$ cat config.mk
export PLATFORM = asap7
export DESIGN_NAME = sn76489_wr_arbiter
export DESIGN_NICKNAME = d
export VERILOG_FILES = /design/src/rtl/sn76489_wr_arbiter.sv
export SDC_FILE = /design/constraint.sdc
export NUM_CORES = 1
export LEC_CHECK = 0
export BUFFER_PORTS_ARGS = -buffer_cell BUFx4_ASAP7_75t_R
export CORE_MARGIN = 1
export CORE_UTILIZATION = 57
export CORNER = WC
export DETAILED_ROUTE_END_ITERATION = 8
export GPL_TIMING_DRIVEN = 0
export PLACE_DENSITY = 0.87
export SETUP_SLACK_MARGIN = 50.0
export SYNTH_ARGS = -nofsm -noshare
export SYNTH_HDL_FRONTEND = slang
export SYNTH_SLANG_ARGS = --single-unit
$ cat constraint.sdc
# times in ps, capacitances in fF
create_clock -name clock_i -period 1170 [get_ports clock_i]
set_clock_uncertainty 5 [all_clocks]
set_input_delay 234 -clock clock_i [delete_from_list [all_inputs] [get_ports clock_i]]
set_output_delay 234 -clock clock_i [all_outputs]
set_load 0.5 [all_outputs]
$ cat src/rtl/sn76489_wr_arbiter.sv
// Round-robin arbiter sharing one SN76489 CPU write port; encodes register writes into latch/data bytes.
// Optional macro SN76489_WR_SHADOW_EN adds an 8 x 10-bit shadow of the values actually written.

module sn76489_wr_arbiter #(
    parameter int unsigned NUM_REQ     = 4,
    parameter int unsigned RDY_TIMEOUT = 64
) (
    input  logic                    clock_i,
    input  logic                    res_n_i,
    input  logic [NUM_REQ-1:0]      req_i,
    input  logic [3*NUM_REQ-1:0]    reg_i,
    input  logic [10*NUM_REQ-1:0]   data_i,
    output logic [NUM_REQ-1:0]      ack_o,
    output logic                    busy_o,
    output logic [2:0]              grant_o,
    output logic                    ce_n_o,
    output logic                    we_n_o,
    output logic [7:0]              d_o,
    input  logic                    ready_i,
`ifdef SN76489_WR_SHADOW_EN
    output logic                    timeout_o,
    input  logic [2:0]              shadow_addr_i,
    output logic [9:0]              shadow_data_o
`else
    output logic                    timeout_o
`endif
);

    localparam int unsigned      CNT_W    = $clog2(RDY_TIMEOUT + 1);
    localparam logic [CNT_W-1:0] CNT_LAST = CNT_W'(RDY_TIMEOUT - 1);
    localparam logic [2:0]       LAST_REQ = 3'(NUM_REQ - 1);

    typedef enum logic [2:0] {IDLE, ARB, STROBE, WAIT_HI, GAP, DONE} state_t;

    state_t             state_q, state_d;
    logic [2:0]         ptr_q, ptr_d;
    logic [2:0]         grant_q, grant_d;
    logic [2:0]         reg_q, reg_d;
    logic [9:0]         data_q, data_d;
    logic               second_q, second_d;
    logic [CNT_W-1:0]   cnt_q, cnt_d;
    logic               strobe_n_q, strobe_n_d;
    logic [7:0]         d_q, d_d;
    logic [NUM_REQ-1:0] ack_q, ack_d;
    logic               busy_q, busy_d;
    logic               timeout_q, timeout_d;

    logic               found;
    logic [2:0]         pick_idx;
    logic [2:0]         pick_reg;
    logic [9:0]         pick_data;

    function automatic logic is_freq(input logic [2:0] r);
        return !r[0] && (r != 3'd6);
    endfunction

    // Noise control only carries 3 bits; bit 3 of its latch byte is forced low.
    function automatic logic [7:0] latch_byte(input logic [2:0] r, input logic [3:0] lo);
        return {1'b1, r, (r == 3'd6) ? {1'b0, lo[2:0]} : lo};
    endfunction

    // First requester at or above the pointer wins, else the first below it.
    always_comb begin : arbitrate
        found     = 1'b0;
        pick_idx  = 3'd0;
        pick_reg  = 3'd0;
        pick_data = 10'd0;
        for (int unsigned i = 0; i < NUM_REQ; i++) begin
            if (!found && req_i[i] && (3'(i) >= ptr_q)) begin
                found     = 1'b1;
                pick_idx  = 3'(i);
                pick_reg  = reg_i[3*i +: 3];
                pick_data = data_i[10*i +: 10];
            end
        end
        for (int unsigned i = 0; i < NUM_REQ; i++) begin
            if (!found && req_i[i]) begin
                found     = 1'b1;
                pick_idx  = 3'(i);
                pick_reg  = reg_i[3*i +: 3];
                pick_data = data_i[10*i +: 10];
            end
        end
    end

    always_comb begin : next_state
        state_d   = state_q;
        ptr_d     = ptr_q;
        grant_d   = grant_q;
        reg_d     = reg_q;
        data_d    = data_q;
        second_d  = second_q;
        cnt_d     = cnt_q;
        d_d       = d_q;
        ack_d     = '0;
        busy_d    = busy_q;
        timeout_d = 1'b0;

        case (state_q)
            IDLE: begin
                if (|req_i) state_d = ARB;
            end
            ARB: begin
                if (found) begin
                    grant_d  = pick_idx;
                    reg_d    = pick_reg;
                    data_d   = pick_data;
                    second_d = 1'b0;
                    busy_d   = 1'b1;
                    d_d      = latch_byte(pick_reg, pick_data[3:0]);
                    cnt_d    = '0;
                    state_d  = STROBE;
                end else begin
                    state_d = IDLE;
                end
            end
            STROBE: begin
                if (!ready_i) begin
                    cnt_d   = '0;
                    state_d = WAIT_HI;
                end else if (cnt_q == CNT_LAST) begin
                    timeout_d = 1'b1;
                    state_d   = GAP;
                end else begin
                    cnt_d = cnt_q + CNT_W'(1);
                end
            end
            WAIT_HI: begin
                if (ready_i) begin
                    state_d = GAP;
                end else if (cnt_q == CNT_LAST) begin
                    timeout_d = 1'b1;
                    state_d   = GAP;
                end else begin
                    cnt_d = cnt_q + CNT_W'(1);
                end
            end
            GAP: begin
                if (!second_q && is_freq(reg_q)) begin
                    second_d = 1'b1;
                    d_d      = {2'b00, data_q[9:4]};
                    cnt_d    = '0;
                    state_d  = STROBE;
                end else begin
                    for (int unsigned i = 0; i < NUM_REQ; i++) begin
                        ack_d[i] = (grant_q == 3'(i));
                    end
                    busy_d  = 1'b0;
                    state_d = DONE;
                end
            end
            DONE: begin
                ptr_d   = (grant_q == LAST_REQ) ? 3'd0 : grant_q + 3'd1;
                state_d = IDLE;
            end
            default: state_d = IDLE;
        endcase

        strobe_n_d = !((state_d == STROBE) || (state_d == WAIT_HI));
    end

    always_ff @(posedge clock_i or negedge res_n_i) begin : regs
        if (!res_n_i) begin
            state_q    <= IDLE;
            ptr_q      <= 3'd0;
            grant_q    <= 3'd0;
            reg_q      <= 3'd0;
            data_q     <= 10'd0;
            second_q   <= 1'b0;
            cnt_q      <= '0;
            strobe_n_q <= 1'b1;
            d_q        <= 8'd0;
            ack_q      <= '0;
            busy_q     <= 1'b0;
            timeout_q  <= 1'b0;
        end else begin
            state_q    <= state_d;
            ptr_q      <= ptr_d;
            grant_q    <= grant_d;
            reg_q      <= reg_d;
            data_q     <= data_d;
            second_q   <= second_d;
            cnt_q      <= cnt_d;
            strobe_n_q <= strobe_n_d;
            d_q        <= d_d;
            ack_q      <= ack_d;
            busy_q     <= busy_d;
            timeout_q  <= timeout_d;
        end
    end

    assign ack_o     = ack_q;
    assign busy_o    = busy_q;
    assign grant_o   = grant_q;
    assign ce_n_o    = strobe_n_q;
    assign we_n_o    = strobe_n_q;
    assign d_o       = d_q;
    assign timeout_o = timeout_q;

`ifdef SN76489_WR_SHADOW_EN
    logic [9:0] shadow_q [8];
    logic [9:0] shadow_val;

    // Stored value is what the chip actually received, not the raw request.
    always_comb begin : shadow_mask
        shadow_val = {6'd0, data_q[3:0]};
        if (is_freq(reg_q))       shadow_val = data_q;
        else if (reg_q == 3'd6)   shadow_val = {7'd0, data_q[2:0]};
    end

    always_ff @(posedge clock_i or negedge res_n_i) begin : shadow_file
        if (!res_n_i) begin
            for (int i = 0; i < 8; i++) begin
                shadow_q[i] <= (i % 2 == 1) ? 10'h00F : 10'h000;
            end
        end else if (state_q == DONE) begin
            shadow_q[reg_q] <= shadow_val;
        end
    end

    assign shadow_data_o = shadow_q[shadow_addr_i];
`endif

endmodule

### Word-level counts from Yosys, hierarchy flattened

Index checks and enable logic that the tools add are counted.

* register bits after elaboration: 45
* output and inout bits: 19
* input bits: 59

* muxes and demuxes: 61
* $add $sub $neg: 2
* order comparisons: 4
* reduce and logical (&&, ||, !) cells: 33
* equal/unequal tests: 17

Operators by type and width (count)
* two-way mux 10 bit: 8
* two-way mux 3 bit: 20
* two-way mux 7 bit: 5
* case mux 7 bit (4 select lines): 1
* == test 3 x 2 -> 1 bit, second input constant: 6
* two-way mux 1 bit: 16
* two-way mux 8 bit: 2
* case mux 8 bit (2 select lines): 1
* case mux 3 bit (5 select lines): 1
* logical AND 1 bit: 13
* two-way mux 4 bit: 3
* logical NOT 1 bit: 10
* == test 3 bit, second input constant: 3
* inequality test 2 bit, second input constant: 4
* adder 7 x 1 -> 7 bit, second input constant: 1
* == test 7 x 6 -> 1 bit, second input constant: 1
* == test 3 x 1 -> 1 bit, second input constant: 2
* >= comparator 1 x 3 -> 1 bit, first input constant: 2
* >= comparator 2 x 3 -> 1 bit, first input constant: 2
* logical NOT 3 bit: 2
* case mux 1 bit (2 select lines): 3
* AND reduction 3 bit: 2
* AND reduction 4 bit: 1
* nonzero test 4 bit: 1
* other kinds (7): 7

### Depth between registers and ports, before layout

* word-level depth: 32
* mapped depth: 8

### Worst setup path before layout

OpenSTA, ideal clock, no wires.

* kind: input -> register
* start: input port req_i[2]
* end: register cnt_q[3]
* setup slack: 583.2 ps
* stages: 8
* required time: 1129.8 ps
* arrival time: 546.6 ps
* cells stage by stage: BUFx6f OR4x1 AND3x1 OA21x2 OA211x2 BUFx6f NAND3x2 AND3x2

* cells in the longest elaborated chain, start to end: 21

Ends and longest elaborated chain
* from (decl): line 10 `input logic [NUM_REQ-1:0] req_i,`
* logical AND 1 bit (2 in a row): line 69 `if (!found && req_i[i] && (3'(i) >= ptr_q)) begin`
* two-way mux 1 bit: line 69
* logical NOT 1 bit: line 69
* logical AND 1 bit (2 in a row): line 69
* two-way mux 1 bit: line 69
* logical NOT 1 bit: line 77 `if (!found && req_i[i]) begin`
* logical AND 1 bit: line 77
* two-way mux 1 bit: line 77
* [... 3 more ...]
* logical NOT 1 bit: line 77
* logical AND 1 bit: line 77
* two-way mux 1 bit *: line 77
* logical NOT 1 bit: line 77
* logical AND 1 bit: line 77
* two-way mux 1 bit *: line 77
* inequality test 2 bit (no source line) *
* AND reduction 4 bit (no source line) *
* to (signal assigned): line 183 `cnt_q <= cnt_d;`
* to (decl): line 41 `logic [CNT_W-1:0] cnt_q, cnt_d;`

Mark *: on every way between the ends. The rest lies on a longest branch, timed or not.
A chain may end at the register's enable or synchronous reset.

### Worst setup path in the final report

* start: register grant_q[0] (netlist: grant_o[0])
* end: output port grant_o[0]

RTL lines
* from (decl): line 37 `logic [2:0] grant_q, grant_d;`
* from (signal assigned): line 179 `grant_q <= grant_d;`
* to (decl): line 15 `output logic [2:0] grant_o,`

No word-level cell between the ends.

==> impl_metrics.tcl <==
set metrics [dict create \
    status "finished, final reports clean" \
    cp.required_ps 931 \
    floorplan.rows 28 \
    post_synth_xor_area_fraction 0.00929 \
    dp.cells 411 \
    power_uw 174 \
    critical_path.reg2reg.startpoint "cnt_q[1]" \
    grt_setup_unrepaired "no" \
    pwr_density_cell_mw_per_mm2 3750 \
    post_cts_setup_inserts 0 \
    synth_comb_area_leader "compound AO/OA/AOI/OAI gates" \
    final-max-slew-violation-count 0 \
    use_m4 0.0465 \
    synth.yosys.warnings 1 \
    floorplan.initialDensity 0.591 \
    crit_path_max_incr_delay_ps 124 \
    peakVddDrop_uv 1050 \
    synthAdderAreaFrac 0.00380 \
    synth_seq_cells 39 \
    cts.path.max_buffers 2 \
    grt_first_pass_wirelength_um 1220 \
    root_buffer "BUFx2" \
    leading_cell_type_in_the_layout_fill_and_taps_excluded "BUFx4" \
    final_estimated_routing_congestion_in_global_placement 0.567 \
    synthesis.instances 243 \
    avgRoutedWirePerCell_um 1.77 \
    globalRoute.totalOverflow 0 \
    worst-r2r-setup-slack_ps 697 \
    chipHeight_um 9.78 \
    timing_hold_violations_final 0 \
    area_fraction_in_and_or_nand_and_nor_cells_after_synthesis 0.167 \
    worst_path_dominant_cell_family "flip-flops" \
    cts_repair_resize_count 0 \
    cts_max_level 2 \
    gr-usage-all-layers 0.0972 \
    hold_path_end "second_q" \
    routed_wirelength_um 741 \
    grt_max_usage_layer "M2" \
    slew_headroom 0.533 \
    worst_hold_path.num_cells 1 \
    async_flop_share 1.00 \
    p_leak_uw 0.484 \
    critical_path.max_fanout 5 \
    r2r_depth 7 \
    post_synth_instance_area_um2 34.5 \
    per_instance_average_area_after_synthesis_um2 0.142 \
    grt.m2_usage 0.202 \
    crit_type "reg -> out" \
    r2r-end "cnt_q[3]" \
    min-delay-start "second_q" \
    timing.critical_path.cells "INVx1 > BUFx4" \
    max_cap_violations 0 \
    dr.pass1.iters 3 \
    layout-drive-gt1-share 0.408 \
    die_area_um2 95.7 \
    setup.worst_path.end_class "output port" \
    max_freq_ghz 1.84 \
    synth-seq-area-share 0.428 \
    design.core.area_um2 58.4 \
    crit_path_start_kind "flip-flop" \
    die_w_um 9.78 \
    timing.critical_path.arrival_ps 305 \
    place.detailed.hpwl_um 603 \
    synthFlopType "DFFASRHQNx1" \
    fin_tns_setup_ps 0 \
    post-route-min-period_ps 544 \
    timing.final.setup_violations 0 \
    min_path_type "reg -> reg" \
    synth_cell_type_count 35 \
    initialDrtViolationCount 72 \
    worstMarginPinSlew_ps 149 \
    routed-via-count 2790 \
    floorplan.io_pins 78 \
    worst_hold_slack_ps 78.9 \
    final_cell_mix "74 x BUFx4, 41 x INVx1, 39 x DFFASRHQNx1, 39 x TIEHIx1, 18 x OA21x2" \
    layoutNonFillerInstCount 419 \
    average_vias_per_placed_instance 6.66 \
    cts.clk_slew.worst_paths_ps 57 \
    synth_compound_gate_area_share 0.287 \
    cts_tree "done" \
    sum_of_buffers_and_inverters_on_the_critical_path 2 \
    num-nets-final 421 \
    post-route-drc-count 0 \
    maximum_number_of_pins_on_one_net_before_global_route_repair 40 \
    antenna_cells 0 \
    first_global_vias 2700 \
    insertion_delay_ps 79 \
    holdBufCountCts 0 \
    layout_worst_path_cycle_share 0.465 \
    cts_inserted_buffers 5 \
    groute.layer.m3.usage 0.190 \
    io_buffer_count 74 \
    worst_path_max_delay_cell "DFFASRHQNx1" \
    tritoncts_num_sinks 39 \
    ant_nets_after_route 0 \
    area_growth_syn_to_layout_pct 34.2 \
]
## metal layers
metal	wire length (µm)	vias up
M1	-	1057
M2	241	1485
M3	361	205
M4	95	43
M5	42	0
M6	0	0
M7	0	-
## cell type report
class,instances,area [µm²]
Clock buffer,8,0.977
Multi-Input combinational cell,142,16.1
Tie cell,40,1.75
Inverter,41,1.79
Buffer,19,1.74
Fill cell,290,12.0
Timing Repair Buffer,74,7.55
Tap cell,56,1.63
Sequential cell,39,14.8
## worst max path at each step
stage,cells after the start,endpoint,from
3_3_place_gp,8,cnt_q[3],req_i[3]
6_report,2,grant_o[0],grant_o[0]
2_1_floorplan,8,cnt_q[3],req_i[2]
5_1_grt,2,grant_o[0],grant_o[0]
4_1_cts,2,grant_o[0],grant_o[0]
3_5_place_dp,8,cnt_q[3],req_i[3]
## power by group
part | internal (µW) | leakage [µW] | switching, µW | total, µW
clock | 11.8 | 0.0174 | 9.96 | 21.8
combinational | 52.5 | 0.377 | 44.5 | 97.4
sequential | 45.5 | 0.0894 | 9.09 | 54.7
total | 110 | 0.484 | 63.6 | 174
## per-stage QoR
stage / setup slack, ps / cell area, µm² / util
after CTS: 626 / 46.3 / 0.794
after detailed placement: 551 / 45.4 / 0.777
after global routing: 618 / 46.3 / 0.794
after floorplan: 583 / 36.2 / -
after global placement: 554 / 45.4 / 0.777
final: 626 / 46.3 / 0.794
## cell usage after synthesis (5+ instances only)
cell type    number  area share
DFFASRHQNx1      39        0.43
OR3x1             9       0.023
AO221x1          13       0.055
AND3x1           12       0.030
OA211x2           6       0.020
OAI22x1           6       0.025
AO222x2           5       0.025
AND2x2            6       0.015
OA21x2           18       0.053
OR4x1             5       0.015
NAND2x1           9       0.023
OAI21x1           9       0.030
INVx1            41       0.052
BUFx2            11       0.023
AO21x1           16       0.041
## registers in the layout (all words and copies together), names as in the netlist
register   cells
d_o            8
reg_q          3
busy_o         1
timeout_o      1
cnt_q          7
second_q       1
state_q        3
ptr_q          2
grant_o        2
data_q         6
ack_o          4
ce_n_o         1
## cell families after synthesis
logic type      Yosys count
compound gates           81
simple gates             58
xor+xnor                  2
other cells               2
fa+ha+maj                 1
flops                    39
buf+inv                  60
Power figures use the tool's default switching activity.
